--- src/rtl/rv32i_pkg.sv ---
// Shared definitions for the RV32I execute stage.
//   alu_op_e : 4-bit ALU operation codes
//   OP_*     : 7-bit major opcodes used by the decoder
package rv32i_pkg;

  typedef enum logic [3:0] {
    ALU_ADD   = 4'd0,
    ALU_SUB   = 4'd1,
    ALU_SLL   = 4'd2,
    ALU_SLT   = 4'd3,
    ALU_SLTU  = 4'd4,
    ALU_XOR   = 4'd5,
    ALU_SRL   = 4'd6,
    ALU_SRA   = 4'd7,
    ALU_OR    = 4'd8,
    ALU_AND   = 4'd9,
    ALU_LUI   = 4'd10,
    ALU_AUIPC = 4'd11,
    ALU_EQ    = 4'd12,
    ALU_NE    = 4'd13,
    ALU_GE    = 4'd14,
    ALU_GEU   = 4'd15
  } alu_op_e;

  localparam logic [6:0] OP_R      = 7'b0110011;
  localparam logic [6:0] OP_I      = 7'b0010011;
  localparam logic [6:0] OP_LOAD   = 7'b0000011;
  localparam logic [6:0] OP_STORE  = 7'b0100011;
  localparam logic [6:0] OP_BRANCH = 7'b1100011;
  localparam logic [6:0] OP_JAL    = 7'b1101111;
  localparam logic [6:0] OP_JALR   = 7'b1100111;
  localparam logic [6:0] OP_LUI    = 7'b0110111;
  localparam logic [6:0] OP_AUIPC  = 7'b0010111;
  localparam logic [6:0] OP_SYSTEM = 7'b1110011;

endpackage

--- src/rtl/rv32i_alu_unit_adder.sv ---
// 32-bit adder/subtractor.
//   in0, in1 : operands
//   sub      : 1 = in0 - in1, 0 = in0 + in1
//   out      : wrapped 32-bit result
module adder_bit32 (
  input  logic [31:0] in0,
  input  logic [31:0] in1,
  input  logic        sub,
  output logic [31:0] out
);

  // Two's complement subtract: invert in1 and inject the carry-in.
  assign out = in0 + (in1 ^ {32{sub}}) + {31'd0, sub};

endmodule

--- src/rtl/rv32i_alu_unit.sv ---
// Execute-stage ALU for the multicycle RV32I core.
//   clk, reset (async, active low), en : capture control
//   opcode, funct3, funct7, immediate  : decoded instruction fields
//   rs1_val, rs2_val, pc               : operands (already muxed) and PC
//   alu_op, rd_val                     : combinational decode and result
//   ex_rd_val, ex_valid                : registered result and strobe
//   pc_next_inc, pc_plus_imm           : combinational PC adders
module rv32i_alu_unit
  import rv32i_pkg::*;
(
  input  logic        clk,
  input  logic        reset,
  input  logic        en,
  input  logic [6:0]  opcode,
  input  logic [2:0]  funct3,
  input  logic [6:0]  funct7,
  input  logic [20:0] immediate,
  input  logic [31:0] rs1_val,
  input  logic [31:0] rs2_val,
  input  logic [31:0] pc,
  output logic [3:0]  alu_op,
  output logic [31:0] rd_val,
  output logic [31:0] ex_rd_val,
  output logic        ex_valid,
  output logic [31:0] pc_next_inc,
  output logic [31:0] pc_plus_imm
);

  alu_op_e     op;
  logic [31:0] add_in1;
  logic [31:0] add_out;
  logic [31:0] imm_ext;
  logic [4:0]  shamt;
  logic        unused_funct7;

  // Only funct7[5] distinguishes operations in RV32I.
  assign unused_funct7 = ^{funct7[6], funct7[4:0]};

  // Decoder
  always_comb begin
    op = ALU_ADD;
    case (opcode)
      OP_R, OP_I: begin
        case (funct3)
          3'b000: op = (opcode == OP_R && funct7[5]) ? ALU_SUB : ALU_ADD;
          3'b001: op = ALU_SLL;
          3'b010: op = ALU_SLT;
          3'b011: op = ALU_SLTU;
          3'b100: op = ALU_XOR;
          // I-type shifts carry the arithmetic flag in imm[10] (instr[30]).
          3'b101: begin
            if (opcode == OP_R) op = funct7[5] ? ALU_SRA : ALU_SRL;
            else                op = immediate[10] ? ALU_SRA : ALU_SRL;
          end
          3'b110: op = ALU_OR;
          default: op = ALU_AND;
        endcase
      end
      OP_LUI:   op = ALU_LUI;
      OP_AUIPC: op = ALU_AUIPC;
      OP_BRANCH: begin
        case (funct3)
          3'b000:  op = ALU_EQ;
          3'b001:  op = ALU_NE;
          3'b100:  op = ALU_SLT;
          3'b101:  op = ALU_GE;
          3'b110:  op = ALU_SLTU;
          3'b111:  op = ALU_GEU;
          default: op = ALU_ADD;
        endcase
      end
      default: op = ALU_ADD;
    endcase
  end

  assign alu_op = op;

  // Shared adder handles ADD, SUB and AUIPC; AUIPC pre-shifts the upper immediate.
  assign add_in1 = (op == ALU_AUIPC) ? (rs2_val << 12) : rs2_val;

  adder_bit32 u_alu_add (
    .in0 (rs1_val),
    .in1 (add_in1),
    .sub (op == ALU_SUB),
    .out (add_out)
  );

  assign shamt = rs2_val[4:0];

  // ALU
  always_comb begin
    rd_val = add_out;
    case (op)
      ALU_ADD, ALU_SUB, ALU_AUIPC: rd_val = add_out;
      ALU_SLL:  rd_val = rs1_val << shamt;
      ALU_SLT:  rd_val = {31'd0, $signed(rs1_val) < $signed(rs2_val)};
      ALU_SLTU: rd_val = {31'd0, rs1_val < rs2_val};
      ALU_XOR:  rd_val = rs1_val ^ rs2_val;
      ALU_SRL:  rd_val = rs1_val >> shamt;
      ALU_SRA:  rd_val = $unsigned($signed(rs1_val) >>> shamt);
      ALU_OR:   rd_val = rs1_val | rs2_val;
      ALU_AND:  rd_val = rs1_val & rs2_val;
      ALU_LUI:  rd_val = rs2_val << 12;
      ALU_EQ:   rd_val = {31'd0, rs1_val == rs2_val};
      ALU_NE:   rd_val = {31'd0, rs1_val != rs2_val};
      ALU_GE:   rd_val = {31'd0, $signed(rs1_val) >= $signed(rs2_val)};
      ALU_GEU:  rd_val = {31'd0, rs1_val >= rs2_val};
      default:  rd_val = add_out;
    endcase
  end

  assign imm_ext = {{11{immediate[20]}}, immediate};

  adder_bit32 u_pc_inc (
    .in0 (pc),
    .in1 (32'd4),
    .sub (1'b0),
    .out (pc_next_inc)
  );

  adder_bit32 u_pc_imm (
    .in0 (pc),
    .in1 (imm_ext),
    .sub (1'b0),
    .out (pc_plus_imm)
  );

  always_ff @(posedge clk or negedge reset) begin
    if (!reset) begin
      ex_rd_val <= 32'd0;
      ex_valid  <= 1'b0;
    end else begin
      ex_valid <= en;
      if (en) ex_rd_val <= rd_val;
    end
  end

endmodule

--- config.mk ---
export PLATFORM = asap7
export DESIGN_NAME = rv32i_alu_unit
export DESIGN_NICKNAME = d
export VERILOG_FILES = /design/src/rtl/rv32i_pkg.sv /design/src/rtl/rv32i_alu_unit_adder.sv /design/src/rtl/rv32i_alu_unit.sv
export SDC_FILE = /design/constraint.sdc
export NUM_CORES = 1
export LEC_CHECK = 0
export BUFFER_PORTS_ARGS = -buffer_cell BUFx2_ASAP7_75t_R
export CORE_AREA = 1 1 23.8 21.7
export CORNER = WC
export DETAILED_ROUTE_END_ITERATION = 10
export DIE_AREA = 0 0 24.8 22.7
export PLACE_DENSITY = 0.76
export REMOVE_ABC_BUFFERS = 1
export SLEW_MARGIN = 10
export SYNTH_ARGS = -nofsm -noshare
export SYNTH_HDL_FRONTEND = slang
export SYNTH_SLANG_ARGS = --single-unit
--- constraint.sdc ---
# times in ps, capacitances in fF
create_clock -name clk -period 1720 [get_ports clk]
set_input_delay 344 -clock clk [delete_from_list [all_inputs] [get_ports clk]]
set_output_delay 344 -clock clk [all_outputs]
set_load 3 [all_outputs]
## Word-level counts from Yosys, hierarchy flattened

Cells that the tools add are included.
Widths: inputs -> output; s select.

- Memories: 0
- Logic and storage cells: 60
- Bits in latches: 0
- Flip-flop bits (word level): 33
- Memory bits (writable): 0
- Bits in read-only memories: 0

- Magnitude comparators: 4
- Multiplexer cells: 9
- Reductions and logical operators: 5
- Add/subtract/negate cells: 4
- Shift operators: 3
- Div/mod/pow operators: 0
- Eq/ne operators: 29
- Bitwise operators: 4
- $mul: 0

Operators by type and width:

| kind | number |
|---|---|
| $pmux 32 s14 | 1 |
| $add 32x32->32 | 2 |
| $ge 32x32->1 | 2 |
| $lt 32x32->1 | 2 |
| $xor 32x32->32 | 2 |
| $add 32x1->32 | 1 |
| $add 32x3->32 const B | 1 |
| $and 32x32->32 | 1 |
| $eq 32x32->1 | 1 |
| $eq 4x4->1 const B | 8 |
| $mux 32 | 1 |
| $ne 32x32->1 | 1 |
| $or 32x32->32 | 1 |
| $shl 32x5->32 | 1 |
| $shr 32x5->32 | 1 |
| $sshr 32x5->32 | 1 |
| $pmux 4 s7 | 1 |
| $pmux 4 s6 | 1 |
| $eq 4x3->1 const B | 4 |
| $pmux 4 s4 | 1 |
| $eq 7x5->1 const B | 2 |
| $eq 7x6->1 const B | 2 |
| $eq 3x3->1 const B | 4 |
| $eq 4x2->1 const B | 2 |
| other kinds (10) | 14 |

## Depth between registers and ports, before layout

Gate-level depths: netlist of the first run.

- Depth after elaboration: 11
- Gate-level depth with buffers: 23

## By module

Synthesis of the first run repeated with hierarchy kept, for this count alone.

- Cells, all modules: 2999
- Area total of the unflattened synthesis: 319.973 sq um

By module, submodules not included:

| module | area an instance (sq um) | times used | cells an instance |
|---|---|---|---|
| adder_bit32 | 56.906 | 3 | 530 |
| rv32i_alu_unit | 149.255 | 1 | 1409 |

## Least setup slack after synthesis of the first run

Ideal clock, no wire load.

- Path type: input port to output port
- From: in opcode[2]
- To: out rd_val[24]
- Buffers on the path: 7
- Arrival: 1345.2 ps
- Path slack: 30.8 ps
- Stages: 22
- Data required time: 1376.0 ps
- Cells stage by stage: BUFx6f > NOR2x1 > AND5x1 > AND3x1 > BUFx3 > BUFx6f > BUFx6f > BUFx3 > BUFx3 > BUFx2 > AO21x1 > FAx1 > OR3x1 > AO21x1 > AO32x1 > OR2x2 > AO21x1 > AO221x1 > AOI211x1 > OA21x2 > XNOR2x2 > AO21x1

- Word-level cells in the longest chain between the ends: 11
- Elaborated cells between the ends (all ways): 33
- Those cells by class: add/sub (2); eq/ne (20); mux (6); bitwise (1); reduce/logical (4)

RTL lines:

| what | line | RTL |
|---|---|---|
| start: declaration | rv32i_alu_unit.sv:14 | `input logic [6:0] opcode,` |
| $eq 7x6->1 | rv32i_alu_unit.sv:42, rv32i_alu_unit.sv:45, rv32i_alu_unit.sv:52 |  |
| $logic_and 1x1->1 | rv32i_alu_unit.sv:45 | `3'b000: op = (opcode == OP_R && funct7[5]) ? ALU_SUB : ALU_ADD;` |
| $mux 1 | rv32i_alu_unit.sv:45 |  |
| $pmux 4 s7 | rv32i_alu_unit.sv:44 | `case (funct3)` |
| $pmux 4 s4 * | rv32i_alu_unit.sv:42 | `case (opcode)` |
| $eq 4x4->1 | rv32i_alu_unit.sv:79, rv32i_alu_unit.sv:93 |  |
| $mux 32 | rv32i_alu_unit.sv:79 | `assign add_in1 = (op == ALU_AUIPC) ? (rs2_val << 12) : rs2_val;` |
| $xor 32x32->32 | rv32i_alu_unit_adder.sv:13 | `assign out = in0 + (in1 ^ {32{sub}}) + {31'd0, sub};` |
| $add 32x32->32 | rv32i_alu_unit_adder.sv:13 |  |
| $add 32x1->32 | rv32i_alu_unit_adder.sv:13 |  |
| $pmux 32 s14 * | rv32i_alu_unit.sv:93 | `case (op)` |
| end: declaration | rv32i_alu_unit.sv:22 | `output logic [31:0] rd_val,` |

Every way passes the cells marked *; elsewhere a longest branch is shown, timed or not.

## Final worst setup path of the first run

- From: in opcode[5]
- To: out rd_val[28]

Same word-level chain as after synthesis.

==> flow_metrics.env, run 1 <==
export IMPL_status="finished clean"
export IMPL_p_leak_nw=2910
export IMPL_cts_buffers_inserted=5
export IMPL_tightest_slew_ps=248
export IMPL_die_area_sq_um=563
export IMPL_dr_pass1_iters=4
export IMPL_io_pins=270
export IMPL_synth_compound_area_share_pct=42.0
export IMPL_ir_worst_vdd_mv=0.279
export IMPL_vias_per_cell=9.51
export IMPL_hold_viol=0
export IMPL_drtIter0Drc=876
export IMPL_yosysWarnings=1
export IMPL_final_layout_size_suffix_gt1_share_pct=46.2
export IMPL_fin_crit_sh_pct=92.9
export IMPL_setup_violations=0
export IMPL_critical_path_buf_inv_count=3
export IMPL_maxCapViolations=0
export IMPL_critical_path_max_stage_delay_ps=83
export IMPL_hp_start="ex_rd_val[19]$_DFFE_PN0P_"
export IMPL_ys_seq_elements=33
export IMPL_port_buffers=263
export IMPL_core_region_area_sq_um=467
export IMPL_hold_class="reg -> reg"
export IMPL_holdWs_ps=84.1
export IMPL_cp_common_cell="AO21x1"
export IMPL_synthTopCellsByCount="270 x AO21x1, 206 x BUFx2, 184 x NAND2x1"
export IMPL_synth_top_area_share_pct=9.32
export IMPL_required_ps=1376
export IMPL_syn_area_sq_um=253
export IMPL_synthArstFlopShare_pct=100
export IMPL_clk_latency_ps=69
export IMPL_clkTransAtPathRegs_ps=23
export IMPL_grt_use_total_pct=16.7
export IMPL_n_fill_cell=2584
export IMPL_grt_max_degree=80
export IMPL_syn_area_per_cell_sq_um=0.107
export IMPL_yosysUniqueCellTypes=49
export IMPL_die_h_um=22.7
export IMPL_cts_num_sinks=33
export IMPL_synth_xor_area_share_pct=10.9
export IMPL_crit_type="in -> out"
export IMPL_critPathTopFamily="compound AO/OA/AOI/OAI gates"
export IMPL_cts_tree="done"
export IMPL_holdBufCountCts=0
export IMPL_dp_cells=2618
export IMPL_vias=25000
export IMPL_ant_nets=0
export IMPL_post_dp_hpwl_um=6490
export IMPL_ys_seq_area_share_pct=4.94
export IMPL_worstPathArrival_ps=1254
export IMPL_gr_total_overflow=0
export IMPL_h_tree_depth=2
export IMPL_gp_congestion=0.707
export IMPL_rsz0062_at_grt="no"
export IMPL_grt_pass1_wl_um=11900
export IMPL_synthAdderAreaFrac_pct=2.42
export IMPL_area_growth_pct=4.76
export IMPL_synth_most_common_cell="AO21x1"
export IMPL_fp_dieW_um=24.8
export IMPL_start_util_pct=54.3
export IMPL_crit_slowest_cell="FAx1"
export IMPL_post_cts_resized=0
export IMPL_root_buffer="BUFx8"
export IMPL_slew_viol_final=0
export IMPL_relSlewSlack_pct=22.5
export IMPL_synth_simple_gate_area_share_pct=30.4
export IMPL_yosysTopAreaCell="AO21x1"
export IMPL_fin_nets=2614
export IMPL_synth_ff_type="DFFASRHQNx1"
export IMPL_fp_row_count=76
export IMPL_max_freq_mhz=626
export IMPL_r2r_start="ex_rd_val[28]$_DFFE_PN0P_"
export IMPL_postCtsSetupBuffers=0
export IMPL_cp_start_kind="input pin"
export IMPL_yosys_top_cells_area="AO21x1 9.3%, OA211x2 7.3%, XNOR2x2 6.7%, NAND2x1 6.4%, AND2x2 6.2%"
export IMPL_synth_cells=2366
export IMPL_drc=0
export IMPL_crit_path_end_kind="primary output"
export IMPL_p_per_area_nw_per_um2=730
export IMPL_cp_max_fo=12
export IMPL_crit_start="opcode[5]"
export IMPL_instances_no_fill=2627
export IMPL_cts_max_path_buffers=2
export IMPL_wl_um=8190
export IMPL_path_cells="BUFx2 -> INVx1 -> OR5x1 -> OR3x1 -> AND3x1 -> AO21x1 -> FAx1 -> OR3x1 -> AO21x1 -> AO32x1 -> OR2x2 -> AO21x1 -> AO221x1 -> AOI211x1 -> AOI21x1 -> OA211x2 -> AO211x2 -> BUFx2"
export IMPL_diodes=0
export IMPL_clock_skew_ps=0
export IMPL_routedWlPerCell_um=3.12
export IMPL_synth_comb_area_leader="compound AO/OA/AOI/OAI gates"
export IMPL_grt_pass1_vias=21100
export IMPL_post_route_min_period_ps=1598
## cells in the final DEF (no fill, tap or decap), types with 14 or more instances in the layout
cell,Yosys,layout
NAND2x1,184,184
AND5x1,29,29
OA31x2,17,17
AOI21x1,59,59
AND3x1,83,83
OR5x1,33,33
AND2x2,180,180
AND4x1,38,38
XNOR2x2,106,106
INVx1,138,133
DFFASRHQNx1,33,33
AO32x1,38,38
AO211x2,14,14
MAJx2,42,42
AO21x1,270,270
OR3x1,107,107
NOR2x1,83,83
OR2x2,57,57
OA21x2,145,145
OA211x2,158,158
BUFx2,206,283
OR4x1,26,26
OAI21x1,61,61
XOR2x2,67,67
AOI211x1,27,27
TIEHIx1,1,33
AO221x1,39,39
## logic make-up (layout without fill, tap and decap cells)
| logic type | after synthesis | in the layout |
|---|---|---|
| xor+xnor | 173 | 173 |
| other cells | 1 | 33 |
| compound gates | 911 | 911 |
| simple gates | 835 | 835 |
| flops | 33 | 33 |
| fa+ha+maj | 45 | 45 |
| buf+inv | 368 | 445 |
## report_power, final
group / switching, mW / leakage, nW / internal, mW
clock network: 0.00716 / 22.3 / 0.00966
registers: 0.00210 / 81.0 / 0.0192
logic: 0.0813 / 2810 / 0.0714
total: 0.0906 / 2910 / 0.100
## final cells by class
class / instances / area (sq um) / area share, %
Inverter: 139 / 6.18 / 2.33
Clock inverter: 2 / 0.160 / 0.0604
Sequential cell: 33 / 12.5 / 4.71
Clock buffer: 6 / 1.05 / 0.395
Timing Repair Buffer: 298 / 22.5 / 8.47
Multi-Input combinational cell: 1964 / 217 / 81.8
Tie cell: 33 / 1.44 / 0.544
Tap cell: 152 / 4.43 / 1.67
## metrics by stage
| step | area [sq um] | power, mW | worst slack [ps] | util, % | TNS [ps] |
|---|---|---|---|---|---|
| 4_1_cts | 265 | 0.192 | 137 | 56.8 | 0 |
| 5_1_grt | 266 | 0.200 | 100 | 56.9 | 0 |
| 3_5_place_dp | 264 | 0.175 | 139 | 56.6 | 0 |
| 3_3_place_gp | 264 | 0.173 | 147 | 56.6 | 0 |
| 6_report | 266 | 0.194 | 122 | 56.9 | 0 |
| 2_1_floorplan | 237 | 0.132 | -182 | - | -2119 |
## metal layers
| layer | wire length [um] | global-route usage (%) | share of wire, % |
|---|---|---|---|
| M7 | 7 | 0.141 | 0.085 |
| M6 | 16 | 0.208 | 0.20 |
| M5 | 317 | 3.64 | 3.9 |
| M4 | 1750 | 9.44 | 21 |
| M3 | 3580 | 30.7 | 44 |
| M2 | 2520 | 37.8 | 31 |
## worst reg2reg max path, stage by stage, from the launching register on
cell and delay [ps]:
DFFASRHQNx1 100, NOR2x1 23, AO21x1 34, AO211x2 36
## flip-flops by register name, summed over array words and instances, names as in the netlist
register and count:
ex_valid 1, ex_rd_val 32
## worst paths after layout
path                                        endpoint  slack, ps  depth (start not counted)
hold reg to reg            ex_rd_val[19]$_DFFE_PN0P_         84                          1
setup / recovery                          rd_val[28]        122                         18
hold / removal             ex_rd_val[19]$_DFFE_PN0P_         84                          1
max in group asynchronous   ex_rd_val[7]$_DFFE_PN0P_       1315                          2
setup reg to reg           ex_rd_val[28]$_DFFE_PN0P_       1502                          3
min in group asynchronous  ex_rd_val[29]$_DFFE_PN0P_        274                          1
Note: power is estimated with default switching activity, not from simulation.
==> run 2, diff against run 1 <==
--- a/config.mk
+++ b/config.mk
@@ -5,13 +5,14 @@
 export SDC_FILE = /design/constraint.sdc
 export NUM_CORES = 1
 export LEC_CHECK = 0
-export BUFFER_PORTS_ARGS = -buffer_cell BUFx2_ASAP7_75t_R
+export BUFFER_PORTS_ARGS = -buffer_cell BUFx3_ASAP7_75t_R
 export CORE_AREA = 1 1 23.8 21.7
 export CORNER = WC
 export DETAILED_ROUTE_END_ITERATION = 10
 export DIE_AREA = 0 0 24.8 22.7
 export PLACE_DENSITY = 0.76
 export REMOVE_ABC_BUFFERS = 1
+export SKIP_CTS_REPAIR_TIMING = 1
 export SLEW_MARGIN = 10
 export SYNTH_ARGS = -nofsm -noshare
 export SYNTH_HDL_FRONTEND = slang
==> run 2 against run 1 <==
Effect of this change:
- worst hold slack better by 2.1 ps
- largest cell class unchanged
- register-to-register slack improved by 3 ps
- non-clock buffer count shrank 7
- first-iteration DRC count shrank 11%
- clock skew did not move
- global-route usage is 0.10 points higher
- total power up 2.7%
- die area unchanged
- final area rose by 1.1%
- flip-flop and latch count did not move
- final cell count is 0.27% lower
==> flow_metrics.env, run 2 (synthesized netlist as in run 1, its figures left out) <==
export IMPL_critPathTopFamily="compound AO/OA/AOI/OAI gates"
export IMPL_p_per_area_nw_per_um2=741
export IMPL_tightest_slew_ps=304
export IMPL_dr_pass1_iters=5
export IMPL_ir_worst_vdd_mv=0.374
export IMPL_r2r_cells=3
export IMPL_clk_latency_ps=70
export IMPL_fin_crit_sh_pct=92.9
export IMPL_hold_class="reg -> reg"
export IMPL_crit_type="in -> out"
export IMPL_routedWlPerCell_um=3.16
export IMPL_r2r_start="ex_rd_val[31]$_DFFE_PN0P_"
export IMPL_cp_max_fo=18
export IMPL_cp_common_cell="AO21x1"
export IMPL_post_dp_hpwl_um=6540
export IMPL_wl_m4_um=1750
export IMPL_crit_slowest_cell="AND2x2"
export IMPL_p_leak_nw=3010
export IMPL_wl_m2_um=2560
export IMPL_core_region_area_sq_um=467
export IMPL_crit_path_end_kind="primary output"
export IMPL_stdcell_area_sq_um=268
export IMPL_hold_end="ex_rd_val[19]$_DFFE_PN0P_"
export IMPL_cts_tree="done"
export IMPL_path_cells="BUFx3 -> INVx1 -> AND2x2 -> AND3x1 -> AO21x1 -> FAx1 -> OR3x1 -> AO21x1 -> AO32x1 -> OR2x2 -> AO21x1 -> AO221x1 -> AOI211x1 -> AOI21x1 -> OA211x2 -> AO211x2 -> BUFx3"
export IMPL_place_area_sq_um=267
export IMPL_rrSetupSlack_ps=1504
export IMPL_top_regs="ex_rd_val: 32 flops, ex_valid: 1 flops"
export IMPL_diodes=0
export IMPL_area_growth_pct=5.89
export IMPL_rsz0062_at_grt="no"
export IMPL_post_route_min_period_ps=1599
export IMPL_port_buffers=263
export IMPL_max_freq_mhz=626
export IMPL_largest_register_ffs=32
export IMPL_die_area_sq_um=563
export IMPL_hold_viol=0
export IMPL_clkTransAtPathRegs_ps=23
export IMPL_grt_max_degree=70
export IMPL_cts_buffers_inserted=5
export IMPL_required_ps=1376
export IMPL_gp_congestion=0.700
export IMPL_final_layout_size_suffix_gt1_share_pct=46.1
export IMPL_vias=25000
export IMPL_top_register="ex_rd_val"
export IMPL_vias_per_cell=9.54
export IMPL_fin_ws_ps=121
export IMPL_dpl_worst_slack_ps=138
export IMPL_n_fill_cell=2562
export IMPL_critical_path_max_stage_delay_ps=92
export IMPL_hold_depth=1
export IMPL_fin_nets=2607
export IMPL_drc=0
export IMPL_root_buffer="BUFx8"
export IMPL_slew_viol_final=0
export IMPL_h_tree_depth=2
export IMPL_grt_pass1_vias=20900
export IMPL_most_common_layout_cells="270 x AO21x1, 268 x BUFx3, 184 x NAND2x1, 180 x AND2x2, 158 x OA211x2"
export IMPL_timing_rr_end="ex_rd_val[31]$_DFFE_PN0P_"
export IMPL_cp_start_kind="input pin"
export IMPL_cts_max_path_buffers=2
export IMPL_start_util_pct=54.3
export IMPL_final_common_cell="AO21x1"
export IMPL_fp_dieW_um=24.8
export IMPL_clock_skew_ps=0
export IMPL_ant_nets=0
export IMPL_io_pins=270
export IMPL_setup_violations=0
export IMPL_cts_num_sinks=33
export IMPL_fp_row_count=76
export IMPL_grt_pass1_wl_um=12000
export IMPL_gr_total_overflow=0
export IMPL_wl_um=8270
export IMPL_die_h_um=22.7
export IMPL_drtIter0Drc=779
export IMPL_wl_m3_um=3630
export IMPL_hp_start="ex_rd_val[19]$_DFFE_PN0P_"
export IMPL_grt_use_total_pct=16.8
export IMPL_critical_path_buf_inv_count=3
export IMPL_maxCapViolations=0
export IMPL_relSlewSlack_pct=5.04
export IMPL_final_core_util_pct=57.5
export IMPL_status="finished clean"
export IMPL_worstPathArrival_ps=1255
[run 2: where the power goes]
| part | switching (mW) | leakage [nW] | total [mW] | internal (mW) |
|---|---|---|---|---|
| clock network | 0.00769 | 20.7 | 0.0162 | 0.00845 |
| logic | 0.0818 | 2900 | 0.161 | 0.0767 |
| registers | 0.00210 | 81.0 | 0.0214 | 0.0192 |
[run 2: cell type report]
type	instances	area, sq um	area share, %
clock buffers	5	0.875	0.326
clock inverters	3	0.262	0.0978
inverters	139	6.17	2.30
multi-input cells	1964	217	80.9
flip-flops and latches	33	12.5	4.66
well taps	152	4.43	1.65
tie cells	33	1.44	0.538
repair buffers	291	25.4	9.48
[run 2: routing by layer]
layer  global-route usage (%)  part of all wire, %
M7                          0                    0
M4                       9.18                   21
M3                       30.5                   44
M2                       38.8                   31
M5                       3.72                  3.8
M6                      0.197                 0.16
[run 2: stage by stage]
| step | power [mW] | std cells | TNS, ps | hold WS, ps |
|---|---|---|---|---|
| 2_1_floorplan | 0.132 | 2169 | -2119 | 80.3 |
| 5_1_grt | 0.205 | 2620 | 0 | 91.4 |
| 3_3_place_gp | 0.179 | 2612 | 0 | 84.2 |
| 6_report | 0.199 | 2620 | 0 | 86.2 |
| 4_1_cts | 0.197 | 2620 | 0 | 87.1 |
| 3_5_place_dp | 0.181 | 2612 | 0 | 87.1 |
[run 2: worst max-delay path by stage]
stage	start	to	depth (start not counted)
global route	funct3[0]	rd_val[28]	18
CTS	funct3[0]	rd_val[28]	17
floorplan	opcode[1]	rd_val[24]	16
global placement	funct3[0]	rd_val[28]	18
finish	funct3[0]	rd_val[28]	17
detailed placement	funct3[0]	rd_val[28]	17
==> run 3, diff against run 2 <==
--- a/config.mk
+++ b/config.mk
@@ -6,11 +6,13 @@
 export NUM_CORES = 1
 export LEC_CHECK = 0
 export BUFFER_PORTS_ARGS = -buffer_cell BUFx3_ASAP7_75t_R
-export CORE_AREA = 1 1 23.8 21.7
+export CORE_AREA = 1 1 27.7 25.2
 export CORNER = WC
+export CTS_CLUSTER_DIAMETER = 8
 export DETAILED_ROUTE_END_ITERATION = 10
-export DIE_AREA = 0 0 24.8 22.7
-export PLACE_DENSITY = 0.76
+export DIE_AREA = 0 0 28.7 26.2
+export GPL_ROUTABILITY_DRIVEN = 0
+export PLACE_DENSITY = 0.58
 export REMOVE_ABC_BUFFERS = 1
 export SKIP_CTS_REPAIR_TIMING = 1
 export SLEW_MARGIN = 10
==> run 3 against run 2 <==
Effect of this change:
- clock skew is the same
- global-route usage fell by 3.0 points
- critical path depth grew 1
- worst hold slack got worse by 1.5 ps
- fmax is 1.3% higher
- clock power is 18% higher
- combinational power hardly changed
- utilization fell by 15 points
- first-iteration DRC count fell by 15%
- via count increased by 0.26%
- final area is 0.98% higher
- worst setup slack gained 21 ps
- critical path type unchanged
==> flow_metrics.env, run 3 (synthesized netlist as in run 1, its figures left out) <==
export IMPL_setup_violations=0
export IMPL_io_pins=270
export IMPL_combPwrFrac_pct=80.0
export IMPL_max_freq_mhz=634
export IMPL_diodes=0
export IMPL_vias_per_cell=9.30
export IMPL_drtIter0Drc=659
export IMPL_fin_crit_sh_pct=91.7
export IMPL_dr_pass1_iters=5
export IMPL_largest_register_ffs=32
export IMPL_r2r_start="ex_rd_val[23]$_DFFE_PN0P_"
export IMPL_slew_viol_final=0
export IMPL_crit_type="in -> out"
export IMPL_start_util_pct=39.6
export IMPL_rsz0062_at_grt="no"
export IMPL_required_ps=1376
export IMPL_r2r_cells=3
export IMPL_cts_tree="done"
export IMPL_n_fill_cell=3436
export IMPL_timing_rr_end="ex_rd_val[23]$_DFFE_PN0P_"
export IMPL_maxCapViolations=0
export IMPL_grt_max_degree=79
export IMPL_seqPwrFrac_pct=10.6
export IMPL_ir_worst_vdd_mv=0.482
export IMPL_top_register="ex_rd_val"
export IMPL_final_layout_size_suffix_gt1_share_pct=46.2
export IMPL_worstPathArrival_ps=1234
export IMPL_holdWs_ps=84.7
export IMPL_routedWlPerCell_um=3.33
export IMPL_crit_end="rd_val[28]"
export IMPL_clk_latency_ps=70
export IMPL_fin_ws_ps=142
export IMPL_crit_start="opcode[5]"
export IMPL_p_sw_uw=92.1
export IMPL_vias=25100
export IMPL_gr_total_overflow=0
export IMPL_p_int_uw=108
export IMPL_grt_pass1_vias=21400
export IMPL_fin_nets=2612
export IMPL_cts_buffers_inserted=5
export IMPL_p_leak_nw=3020
export IMPL_setup_tns_ps=0
export IMPL_cp_start_kind="input pin"
export IMPL_most_common_layout_cells="270 x AO21x1, 270 x BUFx3, 184 x NAND2x1, 180 x AND2x2, 158 x OA211x2"
export IMPL_crit_path_end_kind="primary output"
export IMPL_fp_dieW_um=28.7
export IMPL_cp_max_fo=12
export IMPL_grt_use_total_pct=13.7
export IMPL_area_growth_pct=6.93
export IMPL_post_dp_hpwl_um=7160
export IMPL_die_area_sq_um=752
export IMPL_hold_class="reg -> reg"
export IMPL_rrSetupSlack_ps=1504
export IMPL_netSwitchingFraction_pct=45.4
export IMPL_cts_num_sinks=33
export IMPL_cts_max_path_buffers=2
export IMPL_fp_row_count=89
export IMPL_clkTransAtPathRegs_ps=22
export IMPL_wl_um=8980
export IMPL_root_buffer="BUFx8"
export IMPL_hold_viol=0
export IMPL_ant_nets=0
export IMPL_grt_pass1_wl_um=12800
export IMPL_pwr_share_clk_pct=9.4
export IMPL_relSlewSlack_pct=23.2
export IMPL_port_buffers=263
export IMPL_post_route_min_period_ps=1578
export IMPL_status="finished clean"
export IMPL_clock_skew_ps=0
export IMPL_top_regs="ex_rd_val: 32 flops, ex_valid: 1 flops"
export IMPL_p_per_area_nw_per_um2=749
export IMPL_dpl_worst_slack_ps=154
export IMPL_core_region_area_sq_um=640
export IMPL_tightest_slew_ps=246
export IMPL_die_h_um=26.2
export IMPL_total_power_uw=203
export IMPL_h_tree_depth=2
export IMPL_drc=0
export IMPL_place_area_sq_um=270
export IMPL_stdcell_area_sq_um=271
run 3: changes by cell type in the layout (fill, tap and decap cells not counted):
cell | previous run | this run
INVx5 | 1 | 0
BUFx2 | 16 | 20
BUFx10 | 0 | 2
BUFx6f | 1 | 0
BUFx3 | 268 | 270
INVx3 | 1 | 0
run 3: final cells by class:
class	count	area, sq um	share of cell area (%)
clock inverter	1	0.0875	0.0323
tie	33	1.44	0.533
tap	223	6.50	2.40
multi-input combinational	1964	217	80.2
inverter	139	6.17	2.28
sequential	33	12.5	4.62
clock buffer	7	1.28	0.473
timing repair buffer	296	25.8	9.51
run 3: critical path, stage by stage:
cell      delay [ps]
BUFx3             39
INVx1             42
OR5x1             76
OR3x1             53
AND3x1            29
AO21x1            40
FAx1              85
OR3x1             50
AO21x1            26
AO32x1            35
OR2x2             34
AO21x1            46
AO221x1           66
AOI211x1          60
AOI21x1           74
OA211x2           62
AO211x2           35
BUFx3             30
run 3: power groups by stage:
| stage | Clock [mW] | Sequential (mW) | Combinational, mW |
|---|---|---|---|
| 5_1_grt | 0.0202 | 0.0217 | 0.168 |
| 2_1_floorplan | 0 | 0.0214 | 0.110 |
| 6_report | 0.0191 | 0.0214 | 0.162 |
| 4_1_cts | 0.0194 | 0.0215 | 0.161 |
| 3_3_place_gp | 0 | 0.0217 | 0.160 |
| 3_5_place_dp | 0 | 0.0218 | 0.161 |
run 3: worst min path at each step:
stage / from / end / slack [ps] / depth (start not counted)
after floorplan: ex_rd_val[19]$_DFFE_PN0P_ / ex_rd_val[19]$_DFFE_PN0P_ / 80 / 1
after global placement: ex_rd_val[19]$_DFFE_PN0P_ / ex_rd_val[19]$_DFFE_PN0P_ / 84 / 1
after detailed placement: ex_rd_val[19]$_DFFE_PN0P_ / ex_rd_val[19]$_DFFE_PN0P_ / 85 / 1
after CTS: ex_rd_val[19]$_DFFE_PN0P_ / ex_rd_val[19]$_DFFE_PN0P_ / 85 / 1
after global routing: ex_rd_val[19]$_DFFE_PN0P_ / ex_rd_val[19]$_DFFE_PN0P_ / 88 / 1
final: ex_rd_val[19]$_DFFE_PN0P_ / ex_rd_val[19]$_DFFE_PN0P_ / 85 / 1
run 3: metal layers:
layer / up-vias / wire length [um] / track usage (%)
M1: 8858 / - / -
M2: 13600 / 3210 / 32.1
M3: 2313 / 3960 / 25.3
M4: 304 / 1500 / 6.66
M5: 2 / 316 / 2.97
M6: 0 / 0 / 0
M7: - / 0 / 0
run 3: per-stage QoR:
stage / instances / util [%]
2_1_floorplan: 2169 / -
3_3_place_gp: 2688 / 42.2
3_5_place_dp: 2688 / 42.2
4_1_cts: 2696 / 42.4
5_1_grt: 2696 / 42.4
6_report: 2696 / 42.4
